<file path="config.mk">
export PLATFORM = ihp-sg13g2
export DESIGN_NAME = pc_fetch_sequencer
export DESIGN_NICKNAME = d
export VERILOG_FILES = /design/src/rtl/pc_fetch_sequencer.sv
export SDC_FILE = /design/constraint.sdc
export NUM_CORES = 1
export LEC_CHECK = 0
export ABC_AREA = 0
export ABC_CLOCK_PERIOD_IN_PS = 1310
export CAP_MARGIN = 20
export CORE_ASPECT_RATIO = 0.7
export CORE_MARGIN = 20
export CORE_UTILIZATION = 45
export DETAILED_ROUTE_END_ITERATION = 6
export DONT_BUFFER_PORTS = 1
export PLACE_DENSITY = 0.74
export SLEW_MARGIN = 20
export SYNTH_ARGS = -nofsm -noshare
export SYNTH_HDL_FRONTEND = slang
export SYNTH_SLANG_ARGS = --single-unit
</file>
<file path="constraint.sdc">
create_clock -name clk -period 1.31 [get_ports clk]
set_input_delay 0.0655 -clock clk [delete_from_list [all_inputs] [get_ports clk]]
set_output_delay 0.0655 -clock clk [all_outputs]
set_load 0.01 [all_outputs]
</file>
<file path="src/rtl/pc_fetch_sequencer.sv">
// PC / instruction-fetch sequencer: holds the PC at the reset vector while cleared,
// fetches from instruction memory with req/ack and hands words to decode via valid/ready.
module pc_fetch_sequencer #(
  parameter int unsigned           ADDR_WIDTH   = 32,
  parameter logic [ADDR_WIDTH-1:0] RESET_VECTOR = '0
) (
  input  logic                  clk,
  input  logic                  reset,
  input  logic                  clr_pc,
  input  logic                  enable_pd,
  output logic                  imem_req,
  output logic [ADDR_WIDTH-1:0] imem_addr,
  input  logic                  imem_ack,
  input  logic [ADDR_WIDTH-1:0] imem_rdata,
  output logic                  instr_valid,
  input  logic                  instr_ready,
  output logic [ADDR_WIDTH-1:0] instr,
  output logic [ADDR_WIDTH-1:0] instr_pc,
  input  logic                  branch_taken,
  input  logic [ADDR_WIDTH-1:0] branch_target,
  output logic [ADDR_WIDTH-1:0] pc,
  output logic                  misalign,
  output logic [1:0]            dbg_state_o
);

  typedef enum logic [1:0] {
    HALT    = 2'd0,
    REQ     = 2'd1,
    DELIVER = 2'd2
  } state_e;

  state_e                state_q;
  logic [ADDR_WIDTH-1:0] pc_q;
  logic                  imem_req_q;
  logic                  instr_valid_q;
  logic                  misalign_q;
  logic [ADDR_WIDTH-1:0] instr_q;
  logic [ADDR_WIDTH-1:0] instr_pc_q;
  logic [ADDR_WIDTH-1:0] pc_d;

  // Handshakes: a memory word is taken on any cycle with imem_req & imem_ack;
  // decode takes the word on any cycle with instr_valid & instr_ready, and
  // instr/instr_pc are held stable from valid rising until that accept.
  always_comb begin
    pc_d = pc_q + ADDR_WIDTH'(4);
    if (branch_taken) begin
      pc_d = {branch_target[ADDR_WIDTH-1:2], 2'b00};
    end
  end

  always_ff @(posedge clk) begin
    if (reset || clr_pc) begin
      state_q       <= HALT;
      pc_q          <= RESET_VECTOR;
      imem_req_q    <= 1'b0;
      instr_valid_q <= 1'b0;
      misalign_q    <= 1'b0;
      instr_q       <= '0;
      instr_pc_q    <= '0;
    end else begin
      misalign_q <= 1'b0;
      unique case (state_q)
        HALT: begin
          if (enable_pd) begin
            state_q    <= REQ;
            imem_req_q <= 1'b1;
          end
        end
        REQ: begin
          if (imem_ack) begin
            instr_q       <= imem_rdata;
            instr_pc_q    <= pc_q;
            instr_valid_q <= 1'b1;
            imem_req_q    <= 1'b0;
            state_q       <= DELIVER;
          end
        end
        DELIVER: begin
          if (instr_ready) begin
            instr_valid_q <= 1'b0;
            pc_q          <= pc_d;
            misalign_q    <= branch_taken & (branch_target[1:0] != 2'b00);
            // A fetch already issued is always delivered; enable only gates the next one.
            if (enable_pd) begin
              state_q    <= REQ;
              imem_req_q <= 1'b1;
            end else begin
              state_q <= HALT;
            end
          end
        end
        default: begin
          state_q       <= HALT;
          imem_req_q    <= 1'b0;
          instr_valid_q <= 1'b0;
        end
      endcase
    end
  end

  assign imem_req    = imem_req_q;
  assign imem_addr   = pc_q;
  assign instr_valid = instr_valid_q;
  assign instr       = instr_q;
  assign instr_pc    = instr_pc_q;
  assign pc          = pc_q;
  assign misalign    = misalign_q;
  assign dbg_state_o = state_q;

endmodule

</file>
# Word-level counts from Yosys, hierarchy flattened
# Cells that the tools add are included.
[totals] out_inout_bits=133 inputBits=71 reg_bits=101
[classes] muxes=13 n_reduce_logical=9 n_bitwise=4 n_eq_ne=5 add_sub_neg=1
[op_table] operator="$add A32 B3 Y32 const B" count=1
[op_table] operator="$mux W32" count=1
[op_table] operator="$mux W1" count=6
[op_table] operator="$mux W2" count=3
[op_table] operator="$ne A2 B2 Y1 const B" count=3
[op_table] operator="$pmux W1 S3" count=2
[op_table] operator="$pmux W2 S3" count=1
[op_table] operator="$reduce_and A2 Y1" count=3
[op_table] operator="$reduce_and A3 Y1" count=2
[op_table] operator="$not A1 Y1" count=3
[op_table] operator="$reduce_or A3 Y1" count=1
[op_table] operator="$eq A2 B1 Y1 const B" count=1
[op_table] operator="$eq A2 B2 Y1 const B" count=1
[op_table] operator="$logic_not A2 Y1" count=1
[op_table] operator="$reduce_bool A2 Y1" count=1
[op_table] operator="$and A1 B1 Y1" count=1
[op_table] operator="$logic_or A1 B1 Y1" count=1

# Logic depth before layout (Yosys ltp)
# Gate-level depths: netlist of run 1.
[depth] depth_word=3 depth_mapped=8

# Worst setup path before layout of run 1
# Ideal clock, no wire load.
[synth_path] kind="flip-flop to flip-flop" start="register pc_q[3], in the netlist imem_addr[3]" end="register pc_q[30], in the netlist imem_addr[30]" path_slack_ps=-119 t_arrival_ps=1301 required_ps=1182 synth_period_minus_slack_ps=1429 path_buffers=3 path_stages_with_launch=9 setup_ps=128 cell_sequence="dfrbpq_1 -> buf_16 -> and4_1 -> buf_4 -> nand4_1 -> buf_4 -> nor4_2 -> mux2_1 -> o21ai_1"
[synth_between] elab_chain_len=2
[synth_lines] element="from (decl)" line="33" source="logic [ADDR_WIDTH-1:0] pc_q;"
[synth_lines] element="from (signal assigned)" line="81" source="pc_q <= pc_d;"
[synth_lines] element="$add A32 B3 Y32" line="45" source="pc_d = pc_q + ADDR_WIDTH'(4);"
[synth_lines] element="$mux W32" line="46" source="if (branch_taken) begin"
# No other way between the ends.
# A chain may end at the register's enable or synchronous reset.

# Final worst setup path of run 1
[layout_path] start="register pc_q[4], in the netlist imem_addr[4]" end="register pc_q[12], in the netlist imem_addr[12]"
# Same word-level chain as after synthesis.

==> results of run 1 <==
[power by group through the flow]
stage	registers (mW)	clock network (mW)	logic (mW)
detailed placement	4.07	0	0.168
global route	4.03	2.96	0.346
finish	4.03	2.79	0.319
floorplan	4.07	0	0.145
global placement	4.07	0	0.164
CTS	4.03	2.84	0.301
[cells in the mapped netlist]
master / number
a21o_1: 2
a21oi_1: 86
a221oi_1: 9
a22oi_1: 8
and2_1: 6
and3_1: 7
and4_1: 3
and4_2: 1
buf_1: 74
buf_16: 1
buf_2: 2
buf_4: 6
buf_8: 11
dfrbpq_1: 97
inv_1: 15
mux2_1: 8
nand2_1: 138
nand2b_1: 5
nand3_1: 28
nand3b_1: 2
nand4_1: 18
nor2_1: 23
nor3_1: 22
nor3_2: 1
nor4_1: 9
nor4_2: 2
o21ai_1: 30
or2_1: 8
or2_2: 1
or3_1: 2
or4_1: 4
tiehi: 1
tielo: 1
[flip-flops by register name, indices dropped and copies added (netlist names)]
| register | flops |
|---|---|
| dbg_state_o | 2 |
| imem_addr | 30 |
| instr | 32 |
| misalign | 1 |
| instr_pc | 30 |
| imem_req | 1 |
| instr_valid | 1 |
[area by class of cell]
cell class | instances | area (um^2) | area share
Multi-Input combinational cell | 423 | 3960 | 0.318
Sequential cell | 97 | 4760 | 0.382
Timing Repair Buffer | 186 | 2090 | 0.167
Clock inverter | 15 | 81.6 | 0.00655
Clock buffer | 17 | 749 | 0.0601
Inverter | 15 | 81.6 | 0.00655
Tie cell | 103 | 748 | 0.0600
[path summary, 6_finish.rpt]
path                                    from       endpoint  slack [ns]  cells after the start
worst max register to register  imem_addr[4]  imem_addr[12]       -0.05                      8
worst min-delay path            branch_taken   imem_addr[6]       -0.01                      3
worst min register to register  instr_pc[14]   instr_pc[14]        0.33                      2
worst max-delay path            imem_addr[4]  imem_addr[12]       -0.05                      8
[stage by stage]
| step | util | setup slack [ns] |
|---|---|---|
| 2_1_floorplan | - | -0.0436 |
| 3_3_place_gp | 0.504 | 0.0371 |
| 3_5_place_dp | 0.504 | -0.0922 |
| 4_1_cts | 0.601 | 0.000351 |
| 5_1_grt | 0.609 | -0.110 |
| 6_report | 0.609 | -0.0512 |
[logic make-up (layout without fill, tap and decap cells)]
group / count (synthesis) / after routing / share of synthesized area
compound gates: 135 / 135 / 0.134
mux: 8 / 8 / 0.0150
simple gates: 280 / 280 / 0.250
buf+inv: 109 / 233 / 0.107
other cells: 2 / 103 / 0.00150
flops: 97 / 97 / 0.492
[worst max-delay path, cell delays in order (launching register included)]
cell and delay (ns):
dfrbpq_2 0.19, and4_1 0.20, buf_2 0.11, nand4_1 0.12, buf_2 0.15, buf_1 0.09
or4_1 0.20, a21oi_1 0.12, nor3_2 0.06
[routing by layer]
| metal | vias up | wire length (um) | global-route usage |
|---|---|---|---|
| Metal1 | 2540 | - | - |
| Metal2 | 2488 | 13100 | 0.240 |
| Metal3 | 230 | 12000 | 0.164 |
| Metal4 | 11 | 1330 | 0.00459 |
| Metal5 | - | 91 | 0 |
[repair_timing]
| item | in CTS | in global routing |
|---|---|---|
| setup endpoints to repair | 14 | 24 |
| endpoints found under the hold margin | 60 | 0 |
| resized for setup | 8 | 20 |
| pin swaps | 3 | 11 |
| setup buffers | 4 | 6 |
| hold buffers | 65 | 0 |
==> impl_metrics.yaml, run 1 <==
synthesis:
  ys_warn_count: 1
  synthTopCellsByArea: "dfrbpq_1, nand2_1, a21oi_1"
  synth_area_mm2: 0.00965
  avgSynthCellArea_um2: 15.3
  synth_top_cell_by_area: "dfrbpq_1"
  synth_top_area_share: 0.492
  synth.ff_latch_count: 97
  ys_types: 33
  synth-seq-area-share: 0.492
  netlist_instances: 631
timing:
  fin_setup_tns_ns: -0.108
  hold_slack_ns: -0.0114
  rsz0062_at_grt: "yes"
  fmax_ghz: 0.735
  slew_viol_final: 0
  hold_violations: 4
  finalSetupViolations: 4
  fanout_violations: 1
  setup_ws_ns: -0.0512
  finClkSkew_ns: 0.00272
  slew_headroom: 0.870
  timing.final.crit_share: 1.04
  worst_pin_slew_ns: 0.326
  fin_crit_ns: 1.36
die:
  taps: 0
  rows: 31
  dieArea_mm2: 0.0350
  die_w_um: 215
  ioPinCount: 204
  start_util: 0.471
  coreArea_mm2: 0.0205
  die_y_um: 163
grt:
  antenna_found_initial: 0
  grt_usage: 0.100
  grt_pass1_wl_um: 39000
  grt_max_degree: 41
  global_route.overflow_total: 0
  grt_pass1_vias: 5187
routing:
  finalWirelength_um: 26600
  via_per_inst: 6.16
  wl_per_cell_um: 31.1
  drc: 0
  via_count: 5269
  first_iter_violations: 378
  drtAntennaViolNets: 0
  dr.pass1.iters: 5
placement:
  port_buffers: 0
  place_area_mm2: 0.0103
  place_congestion: 0.543
  hpwl_um: 19900
  dp_cells: 748
worst_setup_path:
  cp-start-kind: "flip-flop"
  worst-setup-path-type: "reg -> reg"
  cp_max_fo: 7
  critPathArrivalTime_ns: 1.53
  end_kind: "flip-flop"
  cp.required_ns: 1.48
status:
  violations: "negative hold slack, max-fanout violations, negative setup slack"
  status: "complete, but fails checks"
layout:
  drive_gt1_frac: 0.0759
  final_common_cell: "nand2_1"
  fin_cells: 856
  fin_nets: 914
  syn_to_final_growth_pct: 29.2
  final_cell_area_mm2: 0.0125
  fillCellCount: 1032
  num_antenna_cells: 0
  final_cell_mix: "nand2_1, tiehi, dfrbpq_1, buf_1, a21oi_1"
clocking:
  cts_tree: "built"
  insertion_delay_ns: 0.30
  clk_pin_slew_ns: 0.03
  cts_buffer_depth: 2
  numClockSinks: 97
  cts_buffers: 17
  cts-root-buf: "buf_8"
  h-tree-depth: 4
worst_hold_path:
  hold_path_class: "in -> reg"
pwr:
  pwr-share-comb: 0.045
  intPower_mw: 6.04
  power_density_mw_per_mm2: 573
  pwr-share-seq: 0.565
  leakage_nw: 581
  power.share.clock: 0.391
  ir_drop_mv: 8.18
  switching_share: 0.155
  switchingPower_mw: 1.11
  report.power.total_mw: 7.14
job:
  drv_cap: 0
Note: power is estimated with default switching activity, not from simulation.
==> run 2: changes to the inputs <==
--- a/config.mk
+++ b/config.mk
@@ -11,6 +11,7 @@
 export CORE_ASPECT_RATIO = 0.7
 export CORE_MARGIN = 20
 export CORE_UTILIZATION = 45
+export CTS_CLUSTER_DIAMETER = 80
 export DETAILED_ROUTE_END_ITERATION = 6
 export DONT_BUFFER_PORTS = 1
 export PLACE_DENSITY = 0.74
==> constraint.sdc (replaced) <==
create_clock -name clk -period 1.31 [get_ports clk]
set_input_delay 0.262 -clock clk [delete_from_list [all_inputs] [get_ports clk]]
set_output_delay 0.262 -clock clk [all_outputs]
set_load 0.01 [all_outputs]
==> run 2 against run 1 <==
- the run ends with max-fanout violations, negative setup slack unresolved
- maximum frequency up 1.4%
- clock-buffer cell count unchanged
- wire length down 5.3%
- power down 1.4%
- largest cell class unchanged
- highest routed layer unchanged
==> impl_metrics.yaml, run 2 (same netlist as run 1, synthesis figures left out) <==
worst_setup_path:
  critPathArrivalTime_ns: 1.50
  reg2regPathDepth: 7
  worst-setup-path-type: "reg -> reg"
  cp_cell_sequence: "and4_1 > buf_2 > nand4_1 > buf_2 > buf_1 > or4_1 > a221oi_1"
  cp-start-kind: "flip-flop"
  worstReg2RegEnd: "imem_addr[13]"
  crit_path_top_delay_cell: "and4_1"
  cpMostUsedCell: "buf_2"
  rrSetupSlack_ns: -0.03
  end_kind: "flip-flop"
  cp.required_ns: 1.47
  timing.rr.start: "imem_addr[4]"
  slowest_delay_ns: 0.23
  cp_max_fo: 6
die:
  rows: 31
  dieArea_mm2: 0.0350
  die_w_um: 215
  die_y_um: 163
  coreArea_mm2: 0.0205
  start_util: 0.471
  taps: 0
  ioPinCount: 204
pwr:
  ir_drop_mv: 12.8
  leakage_nw: 616
  power_density_mw_per_mm2: 616
grt:
  grt_max_degree: 55
  grt_pass1_wl_um: 36300
  top_usage_layer: "Metal2"
  antenna_found_initial: 0
  use_metal2: 0.221
  use_metal4: 0.00217
  use_metal3: 0.157
  grt_pass1_vias: 4775
  grt_usage: 0.0934
  global_route.overflow_total: 0
timing:
  worst_pin_slew_ns: 0.294
  rsz0062_at_grt: "yes"
  fin_crit_ns: 1.34
  timing.final.crit_share: 1.02
  setup_ws_ns: -0.0325
  slew_headroom: 0.883
  fanout_violations: 1
  finalSetupViolations: 3
  hold_violations: 0
  finClkSkew_ns: 0.00602
  slew_viol_final: 0
  fmax_ghz: 0.745
clocking:
  h-tree-depth: 4
  cts_hold_buffers: 0
  clk_pin_slew_ns: 0.03
  cts_tree: "built"
  insertion_delay_ns: 0.30
  cts_buffer_depth: 2
  cts_buffers: 17
  cts-root-buf: "buf_8"
  numClockSinks: 97
routing:
  drc: 0
  via_per_inst: 6.27
  first_iter_violations: 377
  wl_per_cell_um: 32.0
  finalWirelength_um: 25200
  via_count: 4942
  dr.pass1.iters: 4
  drtAntennaViolNets: 0
layout:
  final_cell_area_mm2: 0.0114
  final_cell_mix: "nand2_1, tiehi, dfrbpq_1, buf_1, a21oi_1"
  drive_gt1_frac: 0.0876
  syn_to_final_growth_pct: 18.5
  fillCellCount: 1135
  num_antenna_cells: 0
  largest_reg_flops: 32
  final_common_cell: "nand2_1"
  fin_nets: 846
placement:
  pre_cts_slack_ns: -0.0136
  hpwl_um: 20000
  place_area_mm2: 0.0104
  place_congestion: 0.544
  port_buffers: 0
job:
  drv_cap: 0
status:
  status: "complete, but fails checks"
  violations: "max-fanout violations, negative setup slack"
worst_hold_path:
  holdCritStartpoint: "imem_rdata[10]"
  worst_hold_path.endpoint: "instr[10]"
  hold_path_depth: 2
  hold_path_class: "in -> reg"
-- run 2: metal layers --
layer   share of wire  up-vias  routed length (um)
Metal3           0.46      191               11600
Metal5         0.0020        -                  51
Metal2           0.50     2334               12600
Metal1              -     2410                   -
Metal4          0.040        7                 996
-- run 2: cell type report --
| class | instances | area (um^2) | share of cell area |
|---|---|---|---|
| clock buffers | 17 | 749 | 0.0655 |
| flip-flops and latches | 97 | 4760 | 0.416 |
| clock inverters | 15 | 81.6 | 0.00714 |
| tie cells | 103 | 748 | 0.0653 |
| multi-input cells | 423 | 3950 | 0.345 |
| inverters | 15 | 81.6 | 0.00714 |
| repair buffers | 118 | 1070 | 0.0937 |
-- run 2: repair_timing --
item / in CTS / in global routing
setup buffers: 2 / 9
gates resized for setup: 5 / 22
pin swaps: 1 / 8
endpoints found under the setup margin: 11 / 23
-- run 2: how the worst max path moves through the flow --
| stage | startpoint | endpoint | slack (ns) | depth (start not counted) |
|---|---|---|---|---|
| floorplan | imem_addr[2] | imem_addr[30] | -0.04 | 8 |
| global route | imem_addr[4] | imem_addr[29] | -0.07 | 7 |
| detailed placement | imem_addr[5] | imem_addr[29] | -0.01 | 7 |
| global placement | imem_addr[5] | imem_addr[17] | 0.04 | 7 |
| CTS | imem_addr[11] | imem_addr[20] | 0.003 | 7 |
| finish | imem_addr[4] | imem_addr[13] | -0.03 | 7 |
-- run 2: per-stage QoR --
stage	std cells	TNS, ns	total power, mW	utilization	hold slack [ns]
2_1_floorplan	732	-0.108	4.21	-	0.303
3_3_place_gp	745	0	4.24	0.507	0.324
3_5_place_dp	745	-0.0289	4.25	0.507	0.329
4_1_cts	779	0	7.08	0.550	0.0376
5_1_grt	788	-0.801	7.22	0.559	0.0396
6_report	788	-0.0734	7.04	0.559	0.0676
-- run 2: where the power goes --
group          internal, mW  switching, mW
registers              4.02        0.00816
clock network          1.86          0.960
logic                0.0511          0.136
-- run 2: worst max-delay path: cells and delay by family, from the launching register on --
| kind | cells | cell delay [ns] |
|---|---|---|
| AND/OR/NAND/NOR | 3 | 0.53 |
| buffers and inverters | 3 | 0.36 |
| AO/OA/AOI/OAI | 1 | 0.12 |
| flip-flops | 1 | 0.20 |
==> run 3: changes to the inputs <==
--- a/config.mk
+++ b/config.mk
@@ -10,11 +10,11 @@
 export CAP_MARGIN = 20
 export CORE_ASPECT_RATIO = 0.7
 export CORE_MARGIN = 20
-export CORE_UTILIZATION = 45
+export CORE_UTILIZATION = 25
 export CTS_CLUSTER_DIAMETER = 80
 export DETAILED_ROUTE_END_ITERATION = 6
 export DONT_BUFFER_PORTS = 1
-export PLACE_DENSITY = 0.74
+export PLACE_DENSITY = 0.5
 export SLEW_MARGIN = 20
 export SYNTH_ARGS = -nofsm -noshare
 export SYNTH_HDL_FRONTEND = slang
==> run 3 against run 2 <==
- the run still ends with max-fanout violations, negative setup slack unresolved
- largest cell class unchanged
- largest power group unchanged
- design area fell by 0.81%
- sequential share of layout area is 0.34 points higher
- highest routed layer unchanged
- maximum frequency increased by 0.91%
- utilization decreased by 25 points
- sequential cell count stayed put
==> impl_metrics.yaml, run 3 (same netlist as run 1, synthesis figures left out) <==
timing:
  slew_viol_final: 0
  setup_ws_ns: -0.0204
  worst_pin_slew_ns: 0.313
  fin_crit_ns: 1.33
  finClkSkew_ns: 0.0109
  fmax_ghz: 0.752
  fin_setup_tns_ns: -0.0204
  finalSetupViolations: 1
  fanout_violations: 1
  timing.final.crit_share: 1.02
  slew_headroom: 0.875
  rsz0062_at_grt: "yes"
  hold_slack_ns: 0.0626
  hold_violations: 0
layout:
  syn_to_final_growth_pct: 17.6
  fillCellCount: 2539
  final_cell_area_mm2: 0.0113
  num_antenna_cells: 0
  final_common_cell: "nand2_1"
  drive_gt1_frac: 0.0851
  utilization: 0.305
  fin_nets: 845
  fin_cells: 787
  final_cell_mix: "nand2_1, tiehi, dfrbpq_1, buf_1, a21oi_1"
  largest_reg_flops: 32
routing:
  first_iter_violations: 149
  finalWirelength_um: 27500
  dr.pass1.iters: 4
  via_count: 4589
  via_per_inst: 5.83
  drc: 0
  wl_per_cell_um: 34.9
  drtAntennaViolNets: 0
worst_setup_path:
  slowest_delay_ns: 0.21
  cp.required_ns: 1.48
  crit_path_top_delay_cell: "and4_2"
  cp_cell_sequence: "and4_2 > buf_1 > nand4_1 > buf_2 > buf_1 > nor3_1 > o21ai_1 > a221oi_1"
  cpMostUsedCell: "buf_1"
  end_kind: "flip-flop"
  rrSetupSlack_ns: -0.02
  critPathArrivalTime_ns: 1.50
  cp_max_fo: 7
  cp-start-kind: "flip-flop"
  worst-setup-path-type: "reg -> reg"
  path_delay_family: "simple AND/OR/NAND/NOR gates"
  path_buf_inv: 3
die:
  start_util: 0.260
  rows: 42
  coreArea_mm2: 0.0372
  die_y_um: 204
  ioPinCount: 204
  dieArea_mm2: 0.0562
  die_w_um: 275
  taps: 0
clocking:
  cts_buffer_depth: 2
  cts_tree: "built"
  cts_buffers: 17
  cts_hold_buffers: 0
  numClockSinks: 97
  insertion_delay_ns: 0.31
  cts-root-buf: "buf_8"
  clk_pin_slew_ns: 0.03
  h-tree-depth: 4
placement:
  pre_cts_slack_ns: -0.0291
  dp_cells: 747
  hpwl_um: 22300
  place_area_mm2: 0.0104
  place_congestion: 0.578
  port_buffers: 0
grt:
  grt_max_degree: 55
  grt_usage: 0.0637
  grt_pass1_wl_um: 38700
  global_route.overflow_total: 0
  antenna_found_initial: 0
  grt_pass1_vias: 4796
worst_hold_path:
  hold_path_class: "in -> reg"
status:
  violations: "max-fanout violations, negative setup slack"
  status: "complete, but fails checks"
pwr:
  report.power.total_mw: 7.10
  ir_drop_mv: 8.00
  leakage_nw: 1650
  power_density_mw_per_mm2: 626
job:
  drv_cap: 0
run 3: changes by cell type in the layout (fill, tap and decap cells not counted):
cell / before / now
buf_8: 10 / 5
and3_2: 1 / 0
and4_1: 3 / 2
or2_2: 1 / 2
nor3_2: 7 / 5
nor3_1: 16 / 18
buf_2: 18 / 22
or2_1: 8 / 7
and4_2: 1 / 2
and3_1: 6 / 7
run 3: path summary, 6_finish.rpt:
| check | from | to | depth (start not counted) |
|---|---|---|---|
| hold reg to reg | instr_pc[16] | instr_pc[16] | 2 |
| setup reg to reg | imem_addr[4] | imem_addr[11] | 8 |
| setup / recovery | imem_addr[4] | imem_addr[11] | 8 |
| hold / removal | imem_rdata[30] | instr[30] | 2 |
run 3: per-layer routing:
metal / wire, um / global-route usage / part of all wire
Metal2: 12500 / 0.131 / 0.45
Metal4: 213 / 0.0000772 / 0.0078
Metal3: 14700 / 0.124 / 0.54
Metal5: 16 / 0 / 0.00058
run 3: worst register-to-register path: stages (launching register included):
cell and delay, ns:
dfrbpq_2 0.19, and4_2 0.21, buf_1 0.12, nand4_1 0.14
buf_2 0.14, buf_1 0.08, nor3_1 0.09, o21ai_1 0.08
a221oi_1 0.14
run 3: area by class of cell:
cell class,instances,area [um^2],share of cell area
clock inverters,15,81.6,0.00720
repair buffers,117,991,0.0873
inverters,15,81.6,0.00720
clock buffers,17,749,0.0660
flip-flops and latches,97,4760,0.419
multi-input cells,423,3940,0.347
tie cells,103,748,0.0659
run 3: repair_timing:
item | in CTS | in global routing
setup buffers | 2 | 6
gates resized for setup | 2 | 13
pin swaps | 2 | 8
setup endpoints to repair | 7 | 23
cloned | 0 | 0
run 3: power by group:
part           total [mW]  internal (mW)  switching, mW
registers            4.03           4.02        0.00807
clock network        2.89           1.86           1.02
logic               0.180         0.0463          0.134
